The PDK used here is ASAP7 with modified .lib files: the timing, capacitance and power values were changed, while the .lef, .gds and wire RC files are unchanged. All results below are for the modified .lib, and differ from what the original PDK gives.

[config.mk]
export PLATFORM = asap7
export DESIGN_NAME = io_interrupt_controller
export DESIGN_NICKNAME = d
export VERILOG_FILES = /design/src/rtl/io_interrupt_controller.sv
export SDC_FILE = /design/constraint.sdc
export NUM_CORES = 1
export LEC_CHECK = 0
export ABC_AREA = 1
export BUFFER_PORTS_ARGS = -buffer_cell BUFx2_ASAP7_75t_R
export CORE_ASPECT_RATIO = 0.75
export CORE_MARGIN = 0.75
export CORE_UTILIZATION = 61
export CORNER = TC
export CTS_CLUSTER_SIZE = 24
export DETAILED_ROUTE_END_ITERATION = 8
export PLACE_DENSITY = 0.87
export SLEW_MARGIN = 25
export SYNTH_ARGS = -nofsm -noshare
export SYNTH_HDL_FRONTEND = slang
export SYNTH_SLANG_ARGS = --single-unit
export TC_NLDM_LIB_FILES = /design/modified/asap7sc7p5t_AO_RVT_TT_nldm_211120.lib /design/modified/asap7sc7p5t_INVBUF_RVT_TT_nldm_220122.lib /design/modified/asap7sc7p5t_OA_RVT_TT_nldm_211120.lib /design/modified/asap7sc7p5t_SIMPLE_RVT_TT_nldm_211120.lib /design/modified/asap7sc7p5t_SEQ_RVT_TT_nldm_220123.lib
[constraint.sdc]
# times in ps, capacitances in fF
create_clock -name clk -period 370 [get_ports clk]
set_input_delay 0 -clock clk [delete_from_list [all_inputs] [get_ports clk]]
set_output_delay 0 -clock clk [all_outputs]
set_load 0.5 [all_outputs]
[src/rtl/io_interrupt_controller.sv]
// Memory-mapped interrupt controller: edge-detected pending bits, per-source enable,
// fixed priority (bit 0 highest), and a claim/complete handshake with no nesting.
module io_interrupt_controller #(
  parameter logic [31:0] BASE_ADDR = 32'h0000_1000
) (
  input  logic        clk,
  input  logic        reset,
  input  logic [31:0] irq_src,
  input  logic [31:0] io_addr,
  input  logic [31:0] io_write_data,
  input  logic        io_write_en,
  output logic [31:0] io_read_data,
  output logic        io_interrupt,
  output logic [4:0]  io_interrupt_id
);

  typedef enum logic [1:0] {IDLE, REQ, SERVICE} state_t;

  localparam logic [1:0] IDX_PENDING = 2'd0;
  localparam logic [1:0] IDX_ENABLE  = 2'd1;
  localparam logic [1:0] IDX_CLAIM   = 2'd2;
  localparam logic [1:0] IDX_STATUS  = 2'd3;

  state_t      state_q, state_d;
  logic [31:0] src_q;
  logic [31:0] pending_q, pending_d;
  logic [31:0] enable_q, enable_d;
  logic [4:0]  active_id_q, active_id_d;
  logic        in_service_q, in_service_d;
  logic        irq_q, irq_d;
  logic [4:0]  irq_id_q, irq_id_d;

  logic        sel;
  logic [1:0]  idx;
  logic        wr;
  logic [31:0] rise;
  logic [31:0] eligible;
  logic [4:0]  sel_id;
  logic        unused_ok;

  assign sel       = (io_addr[31:4] == BASE_ADDR[31:4]);
  assign idx       = io_addr[3:2];
  assign wr        = sel & io_write_en;
  assign rise      = irq_src & ~src_q;
  assign eligible  = pending_q & enable_q;
  assign unused_ok = ^io_addr[1:0];

  // Scan from the top so the lowest set index is the one that sticks.
  always_comb begin
    sel_id = 5'd0;
    for (int i = 31; i >= 0; i--) begin
      if (eligible[i]) sel_id = 5'(i);
    end
  end

  always_comb begin
    io_read_data = 32'h0;
    if (sel) begin
      case (idx)
        IDX_PENDING: io_read_data = pending_q;
        IDX_ENABLE:  io_read_data = enable_q;
        IDX_CLAIM:   io_read_data = 32'h0;
        IDX_STATUS:  io_read_data = {23'd0, in_service_q, 3'd0, active_id_q};
        default:     io_read_data = 32'h0;
      endcase
    end
  end

  always_comb begin
    state_d      = state_q;
    pending_d    = pending_q;
    enable_d     = enable_q;
    active_id_d  = active_id_q;
    in_service_d = in_service_q;
    irq_d        = irq_q;
    irq_id_d     = irq_id_q;

    if (wr && idx == IDX_PENDING) pending_d = pending_q & ~io_write_data;
    if (wr && idx == IDX_ENABLE)  enable_d  = io_write_data;

    case (state_q)
      IDLE: begin
        if (|eligible) begin
          state_d  = REQ;
          irq_d    = 1'b1;
          irq_id_d = sel_id;
        end
      end
      REQ: begin
        if (wr && idx == IDX_CLAIM && io_write_data[4:0] == irq_id_q) begin
          pending_d[irq_id_q] = 1'b0;
          active_id_d  = irq_id_q;
          in_service_d = 1'b1;
          state_d      = SERVICE;
          irq_d        = 1'b0;
          irq_id_d     = 5'd0;
        end else if (eligible == 32'h0) begin
          state_d  = IDLE;
          irq_d    = 1'b0;
          irq_id_d = 5'd0;
        end else begin
          irq_id_d = sel_id;
        end
      end
      SERVICE: begin
        if (wr && idx == IDX_STATUS && io_write_data[4:0] == active_id_q) begin
          state_d      = IDLE;
          in_service_d = 1'b0;
        end
      end
      default: begin
        state_d  = IDLE;
        irq_d    = 1'b0;
        irq_id_d = 5'd0;
      end
    endcase

    // A fresh edge beats any clear (W1C or claim) of the same bit this cycle.
    pending_d = pending_d | rise;
  end

  always_ff @(posedge clk) begin
    if (reset) begin
      state_q      <= IDLE;
      src_q        <= 32'h0;
      pending_q    <= 32'h0;
      enable_q     <= 32'h0;
      active_id_q  <= 5'd0;
      in_service_q <= 1'b0;
      irq_q        <= 1'b0;
      irq_id_q     <= 5'd0;
    end else begin
      state_q      <= state_d;
      src_q        <= irq_src;
      pending_q    <= pending_d;
      enable_q     <= enable_d;
      active_id_q  <= active_id_d;
      in_service_q <= in_service_d;
      irq_q        <= irq_d;
      irq_id_q     <= irq_id_d;
    end
  end

  assign io_interrupt    = irq_q;
  assign io_interrupt_id = irq_id_q;

endmodule

[asap7_excerpts/config.mk]
# Some lines of asap7/config.mk
# A value set with ?= is a default, which the design's own settings replace.
export DONT_USE_CELLS          = *x1p*_ASAP7* *xp*_ASAP7*
export DONT_USE_CELLS          += SDF* ICG*
export PLACE_DENSITY ?= 0.60
export MIN_ROUTING_LAYER       ?= M2
export MIN_CLK_ROUTING_LAYER   ?= M4
export MAX_ROUTING_LAYER       ?= M7
[asap7_excerpts/tech.lef]
# Some lines of asap7/lef/asap7_tech_1x_201209.lef
LAYER M2
  TYPE ROUTING ;
  DIRECTION HORIZONTAL ;
  WIDTH 0.018 ;
  PITCH 0.045 0.036 ;
END M2
LAYER M3
  TYPE ROUTING ;
  DIRECTION VERTICAL ;
  PITCH 0.036 ;
  WIDTH 0.018 ;
END M3
LAYER M4
  TYPE ROUTING ;
  DIRECTION HORIZONTAL ;
  PITCH 0.048 ;
  WIDTH 0.024 ;
END M4
LAYER M5
  TYPE ROUTING ;
  DIRECTION VERTICAL ;
  PITCH 0.048 ;
  WIDTH 0.024 ;
END M5
LAYER M6
  TYPE ROUTING ;
  DIRECTION HORIZONTAL ;
  PITCH 0.064 ;
  WIDTH 0.032 ;
END M6
LAYER M7
  TYPE ROUTING ;
  DIRECTION VERTICAL ;
  PITCH 0.064 ;
  WIDTH 0.032 ;
  TYPE ROUTING ;
  DIRECTION VERTICAL ;
END M7
# Some lines of asap7/lef/asap7sc7p5t_28_R_1x_220121a.lef
SITE asap7sc7p5t
  CLASS CORE ;
  SIZE 0.054 BY 0.270 ;
END asap7sc7p5t
[asap7_excerpts/setRC.tcl]
# Some lines of asap7/setRC.tcl
# kohm/um and fF/um, for estimates until the routed wires are extracted.
set_layer_rc -layer M2 -resistance 4.62311E-02 -capacitance 1.84542E-01
set_layer_rc -layer M3 -resistance 3.63251E-02 -capacitance 1.53955E-01
set_layer_rc -layer M4 -resistance 2.03083E-02 -capacitance 1.89434E-01
set_layer_rc -layer M5 -resistance 1.93005E-02 -capacitance 1.71593E-01
set_layer_rc -layer M6 -resistance 1.18619E-02 -capacitance 1.76146E-01
set_layer_rc -layer M7 -resistance 1.25311E-02 -capacitance 1.47030E-01
set_wire_rc -signal -resistance 3.23151E-02 -capacitance 1.73323E-01
set_wire_rc -clock -resistance 5.13971E-02 -capacitance 1.44549E-01
[asap7_excerpts/modified/cells.lib]
/* modified .lib (not the original values) */
/* Excerpt of the modified library that the flow read. Cells: for some kinds of gate, the type with
   the most total area after synthesis (run 1). It also covers part of the worst setup path after
   layout (run 1). Some of that path's arcs have their delay table, with only the index points near
   the path's slews and loads. Of an arc's conditions, only those that set its delay on the path are
   kept. The other tables are samples, cut to their first index points. Units and nominal
   conditions, the same in each file, are given once. Everything else is left out. */
/* /design/modified/asap7sc7p5t_AO_RVT_TT_nldm_211120.lib (modified) */
library (asap7sc7p5t_AO_RVT_TT_nldm_211120) {
  delay_model : table_lookup;
  capacitive_load_unit (1,ff);
  leakage_power_unit : "1pW";
  time_unit : "1ps";
  voltage_unit : "1V";
  nom_voltage : 0.7;
  lu_table_template (delay_template_7x7_x1) {
    variable_1 : input_net_transition;
    variable_2 : total_output_net_capacitance;
  }
  power_lut_template (power_template_7x7_x1) {
    variable_1 : input_transition_time;
    variable_2 : total_output_net_capacitance;
  }
  cell (AO32x1_ASAP7_75t_R) {
    area : 0.11664;
    pin (Y) {
      direction : output;
      function : "(A1 * A2 * A3) + (B1 * B2)";
      timing () {
        related_pin : "A2";
        timing_sense : positive_unate;
        timing_type : combinational;
        when : "(A1 * A3 * B1 * !B2)";
        cell_fall (delay_template_7x7_x1) {
          index_1 ("5, 10");
          index_2 ("0.72, 1.44");
          values ( \
            "16.7461, 18.7916", \
            "17.559, 19.6036" \
          );
        }
      }
    }
    pin (A1) {
      direction : input;
      capacitance : 0.376799;
    }
    pin (A2) {
      direction : input;
      capacitance : 0.312654;
    }
    pin (A3) {
      direction : input;
      capacitance : 0.348995;
    }
    pin (B1) {
      direction : input;
      capacitance : 0.332288;
    }
    pin (B2) {
      direction : input;
      capacitance : 0.30085;
    }
  }
  cell (AOI21x1_ASAP7_75t_R) {
    area : 0.11664;
    leakage_power () {
      value : 143.464;
    }
    pin (Y) {
      direction : output;
      function : "(!A1 * !B) + (!A2 * !B)";
      internal_power () {
        related_pin : "B";
        when : "(!A1 * !A2)";
        rise_power (power_template_7x7_x1) {
          index_1 ("5, 10");
          index_2 ("0.36, 0.72, 1.44");
          values ( \
            "0.207999, 0.211235, 0.215184", \
            "0.203288, 0.207313, 0.210955" \
          );
        }
      }
    }
    pin (A1) {
      direction : input;
      capacitance : 0.83439;
    }
    pin (A2) {
      direction : input;
      capacitance : 0.722467;
    }
    pin (B) {
      direction : input;
      capacitance : 0.850778;
    }
  }
}
/* /design/modified/asap7sc7p5t_INVBUF_RVT_TT_nldm_220122.lib (modified) */
library (asap7sc7p5t_INVBUF_RVT_TT_nldm_211120) {
  lu_table_template (delay_template_7x7_x1) {
    variable_1 : input_net_transition;
    variable_2 : total_output_net_capacitance;
  }
  cell (BUFx2_ASAP7_75t_R) {
    area : 0.0729;
    pin (Y) {
      direction : output;
      function : "A";
      timing () {
        related_pin : "A";
        timing_sense : positive_unate;
        timing_type : combinational;
        cell_fall (delay_template_7x7_x1) {
          index_1 ("5, 10, 20");
          index_2 ("1.44, 2.88");
          values ( \
            "14.0364, 16.3535", \
            "15.3173, 17.6508", \
            "18.1141, 20.3825" \
          );
        }
      }
    }
    pin (A) {
      direction : input;
      capacitance : 0.502222;
    }
  }
  cell (BUFx6f_ASAP7_75t_R) {
    area : 0.1458;
    leakage_power () {
      value : 748.968;
    }
    pin (Y) {
      direction : output;
      function : "A";
    }
    pin (A) {
      direction : input;
      capacitance : 1.1307;
    }
  }
  cell (INVx1_ASAP7_75t_R) {
    area : 0.04374;
    leakage_power () {
      value : 85.4352;
    }
    pin (Y) {
      direction : output;
      function : "!A";
      timing () {
        related_pin : "A";
        timing_sense : negative_unate;
        timing_type : combinational;
        cell_rise (delay_template_7x7_x1) {
          index_1 ("10, 20");
          index_2 ("1.44, 2.88");
          values ( \
            "6.96954, 10.3877", \
            "9.16116, 12.6988" \
          );
        }
      }
    }
    pin (A) {
      direction : input;
      capacitance : 0.632327;
    }
  }
}
/* /design/modified/asap7sc7p5t_OA_RVT_TT_nldm_211120.lib (modified) */
library (asap7sc7p5t_OA_RVT_TT_nldm_211120) {
  lu_table_template (delay_template_7x7_x1) {
    variable_1 : input_net_transition;
    variable_2 : total_output_net_capacitance;
  }
  cell (OA211x2_ASAP7_75t_R) {
    area : 0.11664;
    leakage_power () {
      value : 161.615;
    }
    pin (Y) {
      direction : output;
      function : "(A1 * B * C) + (A2 * B * C)";
      timing () {
        related_pin : "A1";
        timing_sense : positive_unate;
        timing_type : combinational;
        cell_rise (delay_template_7x7_x1) {
          index_1 ("5, 10, 20");
          index_2 ("1.44, 2.88, 5.76");
          values ( \
            "24.2258, 28.0812, 34.5182", \
            "25.5233, 29.3835, 35.8129", \
            "28.3735, 32.2198, 38.6302" \
          );
        }
      }
    }
    pin (A1) {
      direction : input;
      capacitance : 0.336783;
    }
    pin (A2) {
      direction : input;
      capacitance : 0.356667;
    }
    pin (B) {
      direction : input;
      capacitance : 0.27173;
    }
    pin (C) {
      direction : input;
      capacitance : 0.279073;
    }
  }
}
/* /design/modified/asap7sc7p5t_SIMPLE_RVT_TT_nldm_211120.lib (modified) */
library (asap7sc7p5t_SIMPLE_RVT_TT_nldm_211120) {
  lu_table_template (delay_template_7x7_x1) {
    variable_1 : input_net_transition;
    variable_2 : total_output_net_capacitance;
  }
  power_lut_template (power_template_7x7_x1) {
    variable_1 : input_transition_time;
    variable_2 : total_output_net_capacitance;
  }
  cell (AND2x2_ASAP7_75t_R) {
    area : 0.08748;
    leakage_power () {
      value : 172.254;
    }
    pin (Y) {
      direction : output;
      function : "(A * B)";
    }
    pin (A) {
      direction : input;
      capacitance : 0.41566;
    }
    pin (B) {
      direction : input;
      capacitance : 0.452637;
    }
  }
  cell (AND3x1_ASAP7_75t_R) {
    area : 0.08748;
    pin (Y) {
      direction : output;
      function : "(A * B * C)";
      timing () {
        related_pin : "A";
        timing_sense : positive_unate;
        timing_type : combinational;
        cell_rise (delay_template_7x7_x1) {
          index_1 ("10, 20");
          index_2 ("5.76, 11.52");
          values ( \
            "42.0955, 63.3493", \
            "44.6946, 65.981" \
          );
        }
      }
    }
    pin (A) {
      direction : input;
      capacitance : 0.507189;
    }
    pin (B) {
      direction : input;
      capacitance : 0.475593;
    }
    pin (C) {
      direction : input;
      capacitance : 0.474969;
    }
  }
  cell (NAND2x1_ASAP7_75t_R) {
    area : 0.08748;
    leakage_power () {
      value : 152.363;
    }
    pin (Y) {
      direction : output;
      function : "(!A) + (!B)";
      timing () {
        related_pin : "B";
        timing_sense : negative_unate;
        timing_type : combinational;
        cell_fall (delay_template_7x7_x1) {
          index_1 ("20, 40");
          index_2 ("0.72, 1.44");
          values ( \
            "7.76401, 9.96269", \
            "9.80681, 12.8434" \
          );
        }
      }
    }
    pin (A) {
      direction : input;
      capacitance : 0.881263;
    }
    pin (B) {
      direction : input;
      capacitance : 0.881395;
    }
  }
  cell (NOR2x1_ASAP7_75t_R) {
    area : 0.08748;
    leakage_power () {
      value : 85.3453;
    }
    pin (Y) {
      direction : output;
      function : "(!A * !B)";
      internal_power () {
        related_pin : "B";
        rise_power (power_template_7x7_x1) {
          index_1 ("5, 10");
          index_2 ("0.72, 1.44");
          values ( \
            "0.214396, 0.218598", \
            "0.207599, 0.214064" \
          );
        }
      }
    }
    pin (A) {
      direction : input;
      capacitance : 0.670911;
    }
    pin (B) {
      direction : input;
      capacitance : 0.681511;
    }
  }
  cell (NOR2x2_ASAP7_75t_R) {
    area : 0.1458;
    pin (Y) {
      direction : output;
      function : "(!A * !B)";
      timing () {
        related_pin : "A";
        timing_sense : negative_unate;
        timing_type : combinational;
        cell_fall (delay_template_7x7_x1) {
          index_1 ("20, 40, 80");
          index_2 ("1.44, 2.88, 5.76");
          values ( \
            "11.0051, 13.3051, 17.225", \
            "14.6229, 17.7473, 22.675", \
            "19.67, 23.7031, 30.566" \
          );
        }
      }
    }
    pin (A) {
      direction : input;
      capacitance : 1.29363;
    }
    pin (B) {
      direction : input;
      capacitance : 1.37406;
    }
  }
  cell (OR4x1_ASAP7_75t_R) {
    area : 0.10206;
    leakage_power () {
      value : 86.1621;
    }
    pin (Y) {
      direction : output;
      function : "(A) + (B) + (C) + (D)";
      timing () {
        related_pin : "A";
        timing_sense : positive_unate;
        timing_type : combinational;
        cell_rise (delay_template_7x7_x1) {
          index_1 ("5, 10");
          index_2 ("0.72, 1.44");
          values ( \
            "9.58251, 11.7592", \
            "10.7859, 12.9522" \
          );
        }
      }
    }
    pin (A) {
      direction : input;
      capacitance : 0.524634;
    }
    pin (B) {
      direction : input;
      capacitance : 0.485632;
    }
    pin (C) {
      direction : input;
      capacitance : 0.482044;
    }
    pin (D) {
      direction : input;
      capacitance : 0.499164;
    }
  }
  cell (XOR2x2_ASAP7_75t_R) {
    area : 0.16038;
    leakage_power () {
      value : 229.723;
    }
    pin (Y) {
      direction : output;
      function : "(A * !B) + (!A * B)";
      timing () {
        related_pin : "A";
        timing_sense : positive_unate;
        timing_type : combinational;
        when : "!B";
        cell_rise (delay_template_7x7_x1) {
          index_1 ("5, 10");
          index_2 ("1.44, 2.88, 5.76");
          values ( \
            "12.3186, 14.4077, 17.9882", \
            "12.9637, 15.0514, 18.6319" \
          );
        }
      }
    }
    pin (A) {
      direction : input;
      capacitance : 0.773503;
    }
    pin (B) {
      direction : input;
      capacitance : 0.816506;
    }
  }
}
/* /design/modified/asap7sc7p5t_SEQ_RVT_TT_nldm_220123.lib (modified) */
library (asap7sc7p5t_SEQ_RVT_TT_nldm_220123) {
  lu_table_template (delay_template_7x7) {
    variable_1 : input_net_transition;
    variable_2 : total_output_net_capacitance;
  }
  power_lut_template (passive_power_template_7x1) {
    variable_1 : input_transition_time;
  }
  cell (DFFHQNx1_ASAP7_75t_R) {
    area : 0.2916;
    leakage_power () {
      value : 342.308;
    }
    pin (QN) {
      direction : output;
      function : "IQN";
      timing () {
        related_pin : "CLK";
        timing_sense : non_unate;
        timing_type : rising_edge;
        cell_rise (delay_template_7x7) {
          index_1 ("20, 40");
          index_2 ("5.76, 11.52");
          values ( \
            "67.8543, 88.4164", \
            "72.5562, 93.13" \
          );
        }
      }
    }
    pin (CLK) {
      direction : input;
      capacitance : 0.43201;
      internal_power () {
        when : "(!D * !QN)";
        fall_power (passive_power_template_7x1) {
          index_1 ("5, 10");
          values ( \
            "0.292657, 0.290907" \
          );
        }
      }
    }
    pin (D) {
      direction : input;
      capacitance : 0.508528;
    }
    ff (IQN,IQNN) {
      clocked_on : "CLK";
      next_state : "!D";
    }
  }
}
(results with the modified .lib)
# Word level (Yosys, flattened, before mapping)
# Cells that the tools add are included.
# word_totals
ff_bits	110
word_cells	104
inputBits	99
# op_classes
n_eq_ne	12
bitwise_logic	10
n_reduce_logical	17
mux	55
n_lt_le_gt_ge	2
# ops
operator	count
$mux W5	35
$and A32 B32 Y32	4
$mux W32	4
$pmux W32 S4	1
$not A32 Y32	3
$logic_not A32 Y1	1
$or A32 B32 Y32	1
$reduce_or A32 Y1	1
$eq A28 B9 Y1 const B	1
$pmux W5 S3	1
$eq A5 B5 Y1	2
$reduce_and A3 Y1	3
$mux W2	4
$logic_and A1 B1 Y1	7
$eq A2 B2 Y1 const B	3
$lt A5 B6 Y1 const B	1
$mux W1	6
$ne A2 B2 Y1 const B	3
$pmux W2 S3	1
$demux W1 S5	1
$ge A5 B1 Y1 const B	1
$eq A2 B1 Y1 const B	2
$logic_not A2 Y1	2
$reduce_and A2 Y1	2
6 further kinds	6

# Depth between registers and ports, before layout
# Gate-level depths: netlist (run 1).
# depth
word_depth	36
ltp_mapped	20
mapped_depth_nobuf	20

# Least setup slack after synthesis (run 1)
# No wires, ideal clock.
# synth_timing
kind	register to register
from	reg enable_q[16]
to	reg state_q[0]
path_buffers	1
synth_period_minus_slack_ps	259.7
t_arrival_ps	251.5
setup_slack_ps	110.3
stages_incl_launch_ff	15
required_ps	361.8
cell_sequence	DFFHQNx1 > NOR2x2 > NOR2x2 > AND2x4 > AND3x4 > AND3x2 > AND2x4 > INVx2 > AND2x4 > NAND2x2 > INVx2 > NOR2x2 > AND3x1 > OA21x2 > BUFx6f
# synth_via
elab_chain_len	4
# synth_rtl
element	line_no	source
from (decl)	27	logic [31:0] enable_q, enable_d;
from (signal assigned)	136	enable_q <= enable_d;
$and A32 B32 Y32 *	45	assign eligible = pending_q & enable_q;
$logic_not A32 Y1 / $reduce_or A32 Y1 (equally long branches)	97, 83	
$ne A3 B3 Y1 (no line) / $ne A2 B2 Y1 (equally long branches)	--	
$reduce_and A3 Y1 (no line) *	--	
to (signal assigned)	133	state_q <= state_d;
to (decl)	24	state_t state_q, state_d;
# Mark *: on every way between the ends. The rest lies on a longest branch, timed or not.
# A chain may end at the register's enable or synchronous reset.

# Final worst setup path (run 1)
# layout_timing
from	reg irq_id_q[1], in the netlist io_interrupt_id[1]
to	reg pending_q[16]
# layout_via
elab_chain_len	9
# layout_rtl
element	line_no	source
from (decl)	31	logic [4:0] irq_id_q, irq_id_d;
from (signal assigned)	140	irq_id_q <= irq_id_d;
$lt A5 B6 Y1 (implied by the code) / $ge A5 B1 Y1 (equally long branches)	91	pending_d[irq_id_q] = 1'b0;
$logic_and A1 B1 Y1 (implied by the code)	91	
$mux W1 (implied by the code)	91	
$demux W1 S5	91	
$not A32 Y32 (no line)	--	
$and A32 B32 Y32 (no line)	--	
$mux W32 *	90	if (wr && idx == IDX_CLAIM && io_write_data[4:0] == irq_id_q) begin
$mux W32 *	81	case (state_q)
$or A32 B32 Y32 *	119	pending_d = pending_d | rise;
to (signal assigned)	135	pending_q <= pending_d;
to (decl)	26	logic [31:0] pending_q, pending_d;
# Marks and branches as above.

# Cells and area after synthesis (run 1), for the excerpt's cell types
# synth_cells_by_type
cell	count	area_um2
DFFHQNx1	110	32.076
NOR2x1	84	7.348
AOI21x1	55	6.415
BUFx6f	38	5.540
NAND2x1	61	5.336
BUFx2	66	4.811
AND2x2	52	4.549
OA211x2	34	3.966
AO32x1	32	3.732
INVx1	78	3.412
NOR2x2	14	2.041
OR4x1	8	0.816
XOR2x2	5	0.802
AND3x1	7	0.612
types not in the excerpt (21)	117	14.522
all cells	761	95.980

# Worst setup path after layout (run 1), arc by arc
# Extracted parasitics: loads include the wires, and delays are computed at the effective capacitance, not at the whole load.
# layout_launch
kind	register to register
launch_clock_arrival_ps	50.8
# layout_path_arcs
cell	pins	edges	input_wire_delay_ps	input_transition_ps	fanout	load_cap_fF	cell_delay_ps	out_arrival_ps
DFFHQNx1	CLK -> QN	rise -> rise	0.0	24.5	7	7.80	75.8	126.5
NOR2x2	A -> Y	rise -> fall	0.9	70.4	1	0.76	16.7	144.1
INVx1	A -> Y	fall -> rise	0.1	16.2	2	1.57	8.6	152.8
AND5x2	C -> Y	rise -> rise	0.1	10.9	1	0.86	35.4	188.3
AND5x2	B -> Y	rise -> rise	0.1	13.3	2	1.52	34.6	222.9
AND3x1	A -> Y	rise -> rise	0.1	15.6	9	8.63	53.6	276.7
AND3x4	A -> Y	rise -> rise	0.8	77.9	4	4.98	41.7	319.2
NAND2x1	B -> Y	rise -> fall	1.5	20.5	1	0.66	7.6	328.3
AO32x1	A2 -> Y	fall -> fall	0.1	9.4	1	0.55	17.0	345.4
BUFx2	A -> Y	fall -> fall	0.0	6.3	1	0.60	13.0	358.4
# layout_capture
t_arrival_ps	358.4
required_ps	418.1
setup_slack_ps	59.7

(results with the modified .lib)
==> results, run 1 <==
- The main flop type after synthesis is DFFHQNx1_ASAP7_75t_R.
- Detailed placement finished with a half-perimeter wire length of 1.47 mm.
- The sequential cells in the finished layout cover a total of 32.1 µm².
- For the final routed database, the setup TNS stands at 0 ps.
- The post-CTS setup repair buffer count is 0.
- The kind of cell with the highest combined delay along the critical path is simple AND/OR/NAND/NOR gates.
- The clock tree root buffer cell is BUFx4_ASAP7_75t_R.
- The sequential share of power is 0.441.
- The detailed-route wire length per cell is 2.01 µm.
- Input and output buffers added on the ports amount to roughly 130.
- After the first detailed-routing iteration, the DRC count stood at approximately 160.
- Row generation in the floorplan step produced 40 rows.
- Total power for the finished layout comes to 0.447 mW.
- The library cells used most frequently in the layout, excluding fill and tap cells, are BUFx2_ASAP7_75t_R (372), DFFHQNx1_ASAP7_75t_R (110), NOR2x1_ASAP7_75t_R (84).
- For this configuration, the core starts out at a cell density of 0.614.
- The CTS clock-pin slew for the worst setup and hold paths is 25 ps.
- The transition at the pin with the smallest max-transition slack is 189 ps.
- Buffers inserted during clock tree synthesis total 9.
- The post-CTS resize count is 0.
- The data required time at the worst endpoint is 418 ps.
- The floorplan step defined a die boundary enclosing around 200 µm².
- The x dimension of the die is 16.0 µm.
- The clock passes through at most 2 buffers.
- The overall via count from detail_route is 7902.
- The clock skew is 5.33 ps.
- The filler cells instantiated in the layout total 714.
- The per-cell via count in the routed design is 7.02.
- At the end of routability-driven placement, the weighted congestion stood at 0.587.
- The final worst-path cycle share is 0.839.
- The max-slew violation count came to 0.
- The startpoint type of the worst setup path is a register.
- The core region is 156 µm².
- The tool flagged a number of max-cap violations equal to 0.
- The pin count of the biggest net entering global routing is 56.
- The finished layout holds 1126 standard cells, fillers aside.
- The detailed-routing iteration count for the pre-antenna-repair pass is 4.
- The worst setup path is captured at a register.
- In this run the mean area of a mapped cell was 0.126 µm².
- The summed instance area of the synthesized netlist is 96.0 µm².
- The highest fanout seen on the critical path is 9.
- The synthesized instance count is 761.
- For the worst-skew pair, the clock arrives at the later sink with an insertion delay of 52 ps.
- Ranked by total cell area, the synthesized netlist is headed by DFFHQNx1_ASAP7_75t_R (33%), NOR2x1_ASAP7_75t_R (7.7%), AOI21x1_ASAP7_75t_R (6.7%).
- The number of diodes is 0.
- The worst slack at placement is 77.7 ps.
- The synthesized design spends more area on one cell type than any other, namely DFFHQNx1_ASAP7_75t_R.
- The number of remaining DRC errors is 0.
- Summing all multi-input logic gate instances after layout gives about 50 µm².
- The I/O pin total is 137.
- The relative slew slack is 0.409.
- For this design the total switching power over the nets is 0.172 mW.
- The floorplan step set the die height to between 10 and 15 µm.
- The critical path buffer and inverter count is 2.
- The switching power as a share of total power is 0.384.
- For this design, the CTS-stage hold fixing added 180 buffers.
- Cell internal power was estimated by the tool at between 0.2 and 0.3 mW.
- The cell area power density is between 3000 and 4000 nW/µm².
- The wire length after detailed routing is 2.26 mm.
- The achievable frequency is around 3200 MHz.
- In this run, placement finished with an instance count of about 870.
- The number of nets at the end of the flow is ~1100.
- Clock tree synthesis found a total of 110 sinks.
- The async set-reset flop share out of synthesis is 0.
- The run finished with clean final reports.
- The area share of the largest cell type after synthesis is 0.334.
- The minimum clock period after layout is 310 ps.
- The share of the Yosys chip area taken by registers is 0.334.
- The total number of yosys warnings is 1.
- Of the total power, combinational logic draws 0.201.
- Of the total power, the clock network draws 0.358.
- Data on the critical path arrives at its endpoint at 358 ps.
- The number of nets in the synthesized netlist is 860.
- The worst hold path belongs to the class in -> reg.
- The type of the setup path with the least slack is reg -> reg.
- After synthesis the netlist holds a flip-flop and latch count of between 100 and 150.
- Compared with the post-synthesis result, the final layout area differs by 21.8%.
- The first-pass GRT wire length is around 3.5 mm.
- The signal on the critical path passes through NOR2x2 -> INVx1 -> AND5x2 -> AND5x2 -> AND3x1 -> AND3x4 -> NAND2x1 -> AO32x1 -> BUFx2.
- The TritonCTS clock tree is built.
- The most repeated library cell on the critical path is AND5x2_ASAP7_75t_R.
- The minimum setup slack in the final design is 59.7 ps.
- The number of global-route vias before repair is 7518.
- Setup repair after global routing left no endpoint under its margin.
- The fraction of final layout cells with drive strength greater than 1 is 0.524.
- The critical-path cell with the highest stage delay is DFFHQNx1_ASAP7_75t_R.
- Setup violations remaining at the end of the flow were counted as 0.
- The largest single stage delay on the critical path is 76 ps.
- The overflow left after global routing is 0.
- The worst vdd rail ir drop is about 2.0 mV.
- Leaving out fill and tap cells, the most frequent cell in the layout is BUFx2_ASAP7_75t_R.
- CTS built an H-tree with a depth of 3.
- The total leakage power is approximately 160 nW.
- The detail route stage leaves a number of antenna-violating nets equal to 0.
- The final hold violation count was 0.
- In the global route stage, overall resource usage came out at 0.136.
- The netlist uses 35 different library cells.
==> cells in the mapped netlist (4+ instances only) <==
| master | count |
|---|---|
| NAND2x1_ASAP7_75t_R | 61 |
| OA22x2_ASAP7_75t_R | 20 |
| AO22x1_ASAP7_75t_R | 9 |
| AND2x2_ASAP7_75t_R | 52 |
| AO32x1_ASAP7_75t_R | 32 |
| DFFHQNx1_ASAP7_75t_R | 110 |
| BUFx6f_ASAP7_75t_R | 38 |
| OA211x2_ASAP7_75t_R | 34 |
| XOR2x2_ASAP7_75t_R | 5 |
| OA21x2_ASAP7_75t_R | 12 |
| AOI21x1_ASAP7_75t_R | 55 |
| INVx1_ASAP7_75t_R | 78 |
| AND3x1_ASAP7_75t_R | 7 |
| BUFx2_ASAP7_75t_R | 66 |
| AO21x1_ASAP7_75t_R | 23 |
| OR4x1_ASAP7_75t_R | 8 |
| NOR2x2_ASAP7_75t_R | 14 |
| AND3x4_ASAP7_75t_R | 9 |
| OAI21x1_ASAP7_75t_R | 9 |
| OR5x1_ASAP7_75t_R | 4 |
| OR3x1_ASAP7_75t_R | 7 |
| NOR2x1_ASAP7_75t_R | 84 |
==> sequential cells by signal (all words and copies together) (netlist names) <==
name / flops
enable_q: 32
pending_q: 32
src_q: 32
active_id_q: 5
io_interrupt_id: 5
state_q: 2
in_service_q: 1
io_interrupt: 1
==> worst min-delay path, delay by kind of cell <==
family          cells  cell delay, ps
simple gates        1              18
buf+inv             3              36
compound gates      1              11
==> power by group through the flow <==
stage | logic [mW] | clock network (mW) | registers [mW]
floorplan | 0.0504 | 0 | 0.202
global placement | 0.0512 | 0 | 0.203
detailed placement | 0.0529 | 0 | 0.204
CTS | 0.0789 | 0.158 | 0.197
global route | 0.0949 | 0.168 | 0.198
finish | 0.0899 | 0.160 | 0.197
==> stage by stage <==
stage,hold slack (ps),utilization,instance area (µm²)
finish,0.759,0.748,117
global route,-0.0625,0.748,117
CTS,-33.5,0.721,113
detailed placement,19.7,0.626,97.8
global placement,19.2,0.626,97.8
floorplan,7.44,-,96.0
==> layout make-up <==
class / instances / area share
tap: 80 / 0.0200
multi-input combinational: 463 / 0.425
clock inverter: 6 / 0.00511
clock buffer: 10 / 0.00936
inverter: 81 / 0.0307
sequential: 110 / 0.274
timing repair buffer: 376 / 0.235
==> per-layer routing <==
metal  vias to the layer above  part of all wire  wire length (µm)  GRT usage
M1                        3058                 -                 -          -
M2                        4137              0.35               798      0.309
M3                         618              0.50              1130      0.286
M4                          89              0.12               279     0.0358
M5                           0             0.023                51     0.0262
M6                           0                 0                 0          0
M7                           -                 0                 0          0
==> path summary, 6_finish.rpt <==
path              slack [ps]                from            end  cells after the start
setup reg to reg          60  io_interrupt_id[1]  pending_q[16]                      9
hold reg to reg           38           src_q[30]  pending_q[30]                      1
hold / removal           0.8          irq_src[4]   pending_q[4]                      5
setup / recovery          60  io_interrupt_id[1]  pending_q[16]                      9
==> kinds of logic after synthesis <==
kind of cell | count (synthesis) | synth area share
buf+inv | 188 | 0.148
simple gates | 259 | 0.267
flops | 110 | 0.334
xor+xnor | 6 | 0.0102
compound gates | 198 | 0.241
Power figures use the tool's default switching activity.
==> run 2: changes to the inputs <==
ABC_AREA = 0   (was 1)
CORE_UTILIZATION = 51   (was 61)
PLACE_DENSITY = 0.78   (was 0.87)
clock period = 252 ps   (was 370 ps; I/O delays follow)
(results with the modified .lib)
==> run 2 against run 1 <==
Global-route usage down 1.4 points. Combinational power up 64%. Die area up 16%. Synthesized cell count down 2.2%. Maximum frequency up 24%. Via count up 4.4%. Flip-flop and latch count unchanged. Sequential share of layout area down 0.90 points. Clock skew down 0.31 ps. Register-to-register slack worse by 57 ps. First-iteration DRC count up 37%. Clock power up 43%.
==> results, run 2 <==
- The register area is 32.1 µm².
- Wires add up to 2.41 mm.
- The overflow left after global routing is 0.
- The xor and xnor area share after synthesis is 0.0174.
- For the pin with the worst max-slew slack, the measured transition is 113 ps.
- The flow ran to the end, and the final reports show no timing, DRC or antenna violations.
- The synthesized-area fraction occupied by ao, oa, aoi and oai cells was 0.281.
- The type of the setup path with the least slack is reg -> reg.
- The clock arrives with 5.01 ps of skew.
- Of the cells placed in the final design, the portion with a size suffix greater than 1 is 0.605.
- The final hold violation count is 0.
- The number of diodes is 0.
- The CTS buffer count is 9.
- Leaving out fill and tap cells, the most frequent cell in the layout is BUFx2_ASAP7_75t_R.
- Setup violations remaining at the end of the flow were counted as 0.
- After legalization and detailed placement, the total HPWL measured 1.62 mm.
- The final-layout fill cell count is 872.
- The number of global-route vias before repair came to 7486.
- In this design, the stage delay of the slowest critical-path cell is 51 ps.
- After synthesis, the largest family of logic cells by area is compound AO/OA/AOI/OAI gates.
- The largest registers in the layout are enable_q x32, pending_q x32, src_q x32.
- The achievable frequency is 4010 MHz.
- The sequential element share of the synthesized area is 0.339.
- The per-cell via count in the routed design is approximately 7.
- The worst slack at placement is ~10 ps.
- Clock tree synthesis found a total of 110 sinks.
- In the layout the commonest cells are BUFx2_ASAP7_75t_R (386), DFFHQNx1_ASAP7_75t_R (110), NAND2x1_ASAP7_75t_R (94).
- The class of the worst hold path is in -> reg.
- Clock-pin slew was measured on the worst setup and hold paths at 26 ps.
- The cell area that synthesis handed to floorplanning was 94.5 µm².
- The total routing usage reported by global routing is 0.121.
- By area the synthesized netlist is led by DFFHQNx1_ASAP7_75t_R (34%), OA211x2_ASAP7_75t_R (9.3%), BUFx2_ASAP7_75t_R (8.7%).
- The synthesized instance count is 744.
- The routed layout has 8248 vias.
- Measured along the x axis, the die boundary spans ~17 µm.
- The first-pass GRT wire length is 3.60 mm.
- The slowest stage of the critical path is the DFFHQNx1_ASAP7_75t_R cell.
- After synthesis, the share of flip-flops with an asynchronous set or reset is 0.
- The net count of the finished layout is 1168.
- The max-slew violation count was 0.
- The post-synthesis share of cell area spent on and, or, nand and nor gates is 0.201.
- The highest fanout seen on the critical path is 8.
- In the final layout, the multi-input gates occupy around 47 µm².
- The type of element capturing the critical path is a register.
- The die height is between 10 and 15 µm.
- STA puts the critical path data arrival time at 298 ps.
- At the end of the flow the core is filled with cells to 0.665.
- The first routing iteration left 216 violations.
- At the end of routability-driven placement, the weighted congestion stood at around 0.57.
- When the netlist entered floorplanning its net count stood at roughly 840.
- The total area inside the core boundary comes to 182 µm².
- After detailed routing, the average wire length per cell comes to 2.07 µm.
- Of the post-synthesis cell area, the dominant cell type holds 0.339.
- For this design the top-level I/O count stands at 137.
- The count of different cell masters after synthesis is 38.
- The number of synthesized register bits is 110.
- For this run, the leading register cell type out of synthesis is DFFHQNx1_ASAP7_75t_R.
- Summing all placed instances gives a cell area of between 100 and 150 µm².
- At the worst endpoint, the required time is 300 ps.
- The total power draw is about 0.66 mW.
- The synthesized design spends more area on one cell type than any other, namely DFFHQNx1_ASAP7_75t_R.
- A synthesized cell averages around 0.13 µm².
- The startpoint type of the worst setup path is a register.
- The H-tree generated during clock tree synthesis spans 3 levels.
- By count the netlist is led by BUFx2_ASAP7_75t_R (113), DFFHQNx1_ASAP7_75t_R (110), NAND2x1_ASAP7_75t_R (94).
- The pin count of the biggest net entering global routing is 39.
- Compared with the post-synthesis result, the final layout area differs by 27.9%.
- The port buffer count is about 130.
- For this configuration, the core starts out at a cell density of 0.520.
- The number of remaining DRC errors is 0.
- The TritonCTS clock tree is built.
- The count of standard-cell rows is 43.
- Setup repair after global routing could not meet its margin everywhere.
- Walking the worst path, the cells encountered are XNOR2x2 -> OR4x1 -> OR5x1 -> OR3x2 -> NOR2x2 -> AND4x2 -> NAND2x1 -> AO32x1.
- For this run, the detailed router's first-pass iteration total came to 4.
- The die covers around 230 µm².
- The cell sitting at the root of the clock tree is a BUFx4_ASAP7_75t_R.
- The clock reaches the later pin of the worst-skew pair after 52 ps.
- The maximum number of buffers from clock root to sink is 2.
- The most repeated cell in the gate-level netlist after synthesis is BUFx2_ASAP7_75t_R.
- The critical path buffer and inverter count is 0.
- The relative slew slack is 0.647.
- The finished cells cover between 100 and 150 µm².
- IR analysis of the VDD net gives a maximum drop of 3.31 mV.
- The worst hold-check slack is approximately 1.1 ps.
- In this run the power density over the cells is between 5000 and 6000 nW/µm².
- The number of max-capacitance violations reported is 0.
- The post-detailed-route count of antenna-violating nets is 0.
- The area share of fa/ha/maj cells after synthesis is 0.
- For this run, the number of Yosys warnings is 1.
- The minimum clock period after layout is 250 ps.
- Setup slack closes at 2.32 ps.
- On the critical path the largest part of the delay comes from simple AND/OR/NAND/NOR gates.
- Summed over all cells, the static leakage comes to 173 nW.
- The final worst-path cycle share is 0.991.
[run 2: cell count changes in the layout (fill, tap and decap cells not counted), moves of 13 or more]
cell,before,now
AOI211x1_ASAP7_75t_R,1,32
AOI21x1_ASAP7_75t_R,55,5
BUFx2_ASAP7_75t_R,372,386
BUFx3_ASAP7_75t_R,3,70
INVx1_ASAP7_75t_R,78,60
NAND2x1_ASAP7_75t_R,61,94
NOR2x1_ASAP7_75t_R,84,18
OA211x2_ASAP7_75t_R,34,75
OA22x2_ASAP7_75t_R,20,7
[run 2: per-stage QoR]
step	TNS, ps	std cells
CTS	0	1090
finish	0	1160
detailed placement	0	892
global route	-0.835	1160
global placement	0	892
floorplan	-56.1	744
[run 2: power breakdown]
part / leakage [nW] / internal [mW] / switching [mW] / total (mW)
Clock: 3.47 / 0.0585 / 0.170 / 0.229
Combinational: 133 / 0.0767 / 0.0699 / 0.147
Sequential: 36.8 / 0.273 / 0.0119 / 0.285
[run 2: metal layers]
layer  vias up  GRT usage  routed length, µm  share of wire
M5           0     0.0215                 49          0.020
M2        4356      0.289                886           0.37
M4          73     0.0382                313           0.13
M7           -          0                  0              0
M3         652      0.241               1160           0.48
M1        3167          -                  -              -
M6           0          0                  0              0
[run 2: area by class of cell]
type | count | area share
tap | 86 | 0.0207
inverter | 61 | 0.0222
clock buffer | 11 | 0.00965
clock inverter | 5 | 0.00386
sequential | 110 | 0.265
timing repair buffer | 459 | 0.288
multi-input combinational | 428 | 0.390
[run 2: what timing repair did]
action,in CTS,in global routing
hold buffers,182,69
setup buffers,0,1
endpoints found under the setup margin,0,2
hold endpoints to repair,98,54
resized for setup,0,0
[run 2: cell families (layout without fill, tap and decap cells)]
logic type,Yosys count,in the layout
xor gates and xnor gates,10,10
and+or+nand+nor,207,207
AOI/OAI and AO/OA,211,211
DFF,110,110
buffers and inverters,206,536
[run 2: path summary, 6_finish.rpt]
kind,start,end,slack (ps),cells past startpoint
hold reg to reg,src_q[3],pending_q[3],37,1
hold / removal,io_write_data[21],pending_q[21],1,6
setup / recovery,io_interrupt_id[2],pending_q[17],2,8
setup reg to reg,io_interrupt_id[2],pending_q[17],2,8
[run 2: worst reg2reg max path, stage delays in order (launching register included)]
cell	delay, ps
DFFHQNx1_ASAP7_75t_R	51
XNOR2x2_ASAP7_75t_R	20
OR4x1_ASAP7_75t_R	22
OR5x1_ASAP7_75t_R	33
OR3x2_ASAP7_75t_R	31
NOR2x2_ASAP7_75t_R	16
AND4x2_ASAP7_75t_R	45
NAND2x1_ASAP7_75t_R	10
AO32x1_ASAP7_75t_R	18
==> run 3: changes to the inputs <==
CORE_UTILIZATION = 35   (was 51)
PLACE_DENSITY = default   (was 0.78)
(results with the modified .lib)
==> run 3 against run 2 <==
Register-to-register slack worse by 2 ps. Count of clock-buffer cells in the layout unchanged. Critical path depth unchanged. Critical endpoint is now pending_q[18]. Critical path type unchanged. Final cell count up 3.1%. Global-route usage down 3.1 points. Largest cell class unchanged.
==> results, run 3 (same netlist as run 2, synthesis figures left out) <==
- The final weighted congestion in routability-driven placement is roughly 0.55.
- Dividing the detail-routed wire length by the instance count gives approximately 2.0 µm.
- The routed length on M3 is 1.10 mm.
- Of the total power, the clock network draws 0.344.
- The critical path is of the reg -> reg type.
- The final core utilization is 0.461.
- Registers take 32.1 µm².
- The number of non-filler instances in the completed layout is 1196.
- In this run the remaining antenna-violating nets after routing total 0.
- Of all nets on the critical path, the largest fanout is 8.
- At the worst endpoint, the required time is between 200 and 300 ps.
- The critical path goes through XNOR2x2 -> OR4x1 -> OR5x1 -> OR3x2 -> NOR2x2 -> AND4x2 -> NAND2x1 -> AO32x1.
- The final worst-path cycle share is 0.999.
- The startpoint type of the worst setup path is a register.
- The smallest clock period supported by the final layout is computed as 252 ps.
- The initial utilization of the core area, before any placement, comes to 0.355.
- The class of the worst hold path is in -> reg.
- Of the cells placed in the final design, the portion with a size suffix greater than 1 is 0.612.
- The highest metal layer with signal wires is M5.
- The cell area after layout is roughly 120 µm².
- The critical path buffer and inverter count is 0.
- The routed layout has between 8000 and 9000 vias.
- The total number of clock tree sinks is 110.
- Setup repair after global routing could not meet its margin everywhere.
- Measured against its own limit, the worst slew margin works out to 0.516.
- In this run the count of I/O pins placed on the die edge is 137.
- Using the TritonRoute via totals, the vias-per-cell ratio works out to 6.82.
- The kind of cell adding the most delay to the critical path is simple AND/OR/NAND/NOR gates.
- The number of global-route vias before repair is roughly 7000.
- The final-layout setup total negative slack is 0 ps.
- The clock tree root buffer cell is BUFx4_ASAP7_75t_R.
- On the final layout, the worst hold slack is approximately 2.4 ps.
- Of the total power, the share spent switching nets is 0.379.
- The number of remaining DRC errors is 0.
- The worst hold path was traced through 6 stages.
- The worst-case IR drop observed on VDD is 2.55 mV.
- Setup violations remaining at the end of the flow were counted as 0.
- The max-slew violation count is 0.
- The cell area power density is 5350 nW/µm².
- The largest registers in the layout are enable_q x32, pending_q x32, src_q x32.
- Of the total power, registers draw 0.434.
- In this run the vertical extent of the chip is 15.7 µm.
- The number of nets at the end of the flow is roughly 1200.
- The placeable core area is 266 µm².
- Across all register-to-register paths, the minimum setup slack is ~0.29 ps.
- The type of element capturing the critical path is a register.
- The CTS buffer count is 9.
- The x dimension of the die is slightly above 20 µm.
- In the post-route analysis, the smallest setup slack over all paths is 0.292 ps.
- The total leakage power is 178 nW.
- The die covers 322 µm².
- Data arrives at the worst endpoint at 298 ps.
- After clock tree synthesis, the clock-pin slew on the worst setup and hold paths is between 20 and 25 ps.
- After layout, the design draws a total of 0.656 mW.
- Derived from the worst setup path, the maximum achievable clock frequency is between 3000 and 4000 MHz.
- The switching power is 0.249 mW.
- The clock skew is approximately 5 ps.
- The initialized floorplan defines 52 standard-cell rows.
- 0 antenna diodes ended up in the layout.
- Once detailed placement completed, the half-perimeter wirelength came to 1.70 mm.
- In this run the worst setup path begins at io_interrupt_id[2].
- The critical register-to-register path startpoint is io_interrupt_id[2].
- The overflow left after global routing is 0.
- The H-tree depth is 3.
- The worst reg2reg path endpoint is pending_q[18].
- The detailed-routing iteration count for the pre-antenna-repair pass is 4.
- Buffers placed on the I/O ports in this run total 134.
- The clock reaches the later pin of the worst-skew pair after between 50 and 60 ps.
- At the placement stage, the worst setup path has a slack of 10.5 ps.
- The internal power of the cells totals 0.407 mW.
- The detailed router put a total of roughly 1.1 mm of wire on M2.
- The first-pass GRT wire length is 3.65 mm.
- The maximum number of buffers from clock root to sink is 2.
- The cell count of the worst reg-to-reg path is 8.
- In this run, the number of DRC markers left after iteration 0 of detailed routing was 218.
- The total routing usage reported by global routing is 0.0906.
- The relative area change from synthesis to final layout is 29.7%.
- The flow ran to the end, and the final reports show no timing, DRC or antenna violations.
- Entering global routing, the biggest net connects 67 pins.
- The M4 wire length is ~240 µm.
- After filler insertion, the fill cell instance count of the layout stands at 1374.
- The critical-path cell with the highest stage delay is DFFHQNx1_ASAP7_75t_R.
- After detailed placement, the design holds a cell count of about 910.
- The routed design has about 2.4 mm of wire.
- In the layout the commonest cells are BUFx2_ASAP7_75t_R (406), DFFHQNx1_ASAP7_75t_R (110), NAND2x1_ASAP7_75t_R (94).
- Of the total power, combinational logic draws 0.222.
- In this run the most critical hold path is launched from io_write_data[21].
- The TritonCTS clock tree is built.
- The post-CTS resize count is 0.
- Max-cap violations in this run came to 0.
- The area of the multi-input gates is 47.2 µm².
- The transition at the pin with the smallest max-transition slack is 155 ps.
- The placed instances occupy a cell area of 101 µm².
- The final hold violation count was 0.
- The most common library cell in the layout ignoring fill and taps is BUFx2_ASAP7_75t_R.
- On the worst path, the slowest cell contributes a delay of 51 ps.
- The worst hold path terminates at pending_q[21].
-- run 3: area by class of cell --
| cell class | count | area share |
|---|---|---|
| Clock buffer | 11 | 0.00951 |
| Clock inverter | 5 | 0.00309 |
| Inverter | 61 | 0.0219 |
| Multi-Input combinational cell | 428 | 0.385 |
| Sequential cell | 110 | 0.262 |
| Tap cell | 104 | 0.0247 |
| Timing Repair Buffer | 477 | 0.294 |
-- run 3: how the worst max path moves through the flow --
stage                                to  slack [ps]  cells after the start
after floorplan           pending_q[10]          -2                      9
after global routing       pending_q[2]          -4                      8
after detailed placement   pending_q[3]          10                      8
after global placement     pending_q[1]          10                      8
after CTS                  pending_q[3]           5                      8
final                     pending_q[18]         0.3                      8
-- run 3: power by group through the flow --
stage                     clock network, mW  logic (mW)  registers (mW)
final                                 0.226       0.146           0.285
after global placement                    0      0.0976           0.295
after detailed placement                  0      0.0978           0.295
after floorplan                           0      0.0701           0.300
after CTS                             0.228       0.129           0.285
after global routing                  0.241       0.156           0.286
-- run 3: what timing repair did --
action / CTS / global route
setup buffers: 0 / 0
endpoints found under the setup margin: 0 / 13
hold buffers: 186 / 85
hold endpoints to repair: 98 / 47
-- run 3: per-layer routing --
| metal | global-route usage | up-vias |
|---|---|---|
| M1 | - | 3206 |
| M2 | 0.233 | 4364 |
| M3 | 0.166 | 505 |
| M4 | 0.0273 | 85 |
| M5 | 0.0170 | 0 |
| M6 | 0 | 0 |
| M7 | 0 | - |
-- run 3: worst reg2reg max path, stage by stage, from the launching register on --
cell and delay, ps:
DFFHQNx1_ASAP7_75t_R 51, XNOR2x2_ASAP7_75t_R 20, OR4x1_ASAP7_75t_R 22, OR5x1_ASAP7_75t_R 34
OR3x2_ASAP7_75t_R 31, NOR2x2_ASAP7_75t_R 17, AND4x2_ASAP7_75t_R 46, NAND2x1_ASAP7_75t_R 9
AO32x1_ASAP7_75t_R 17
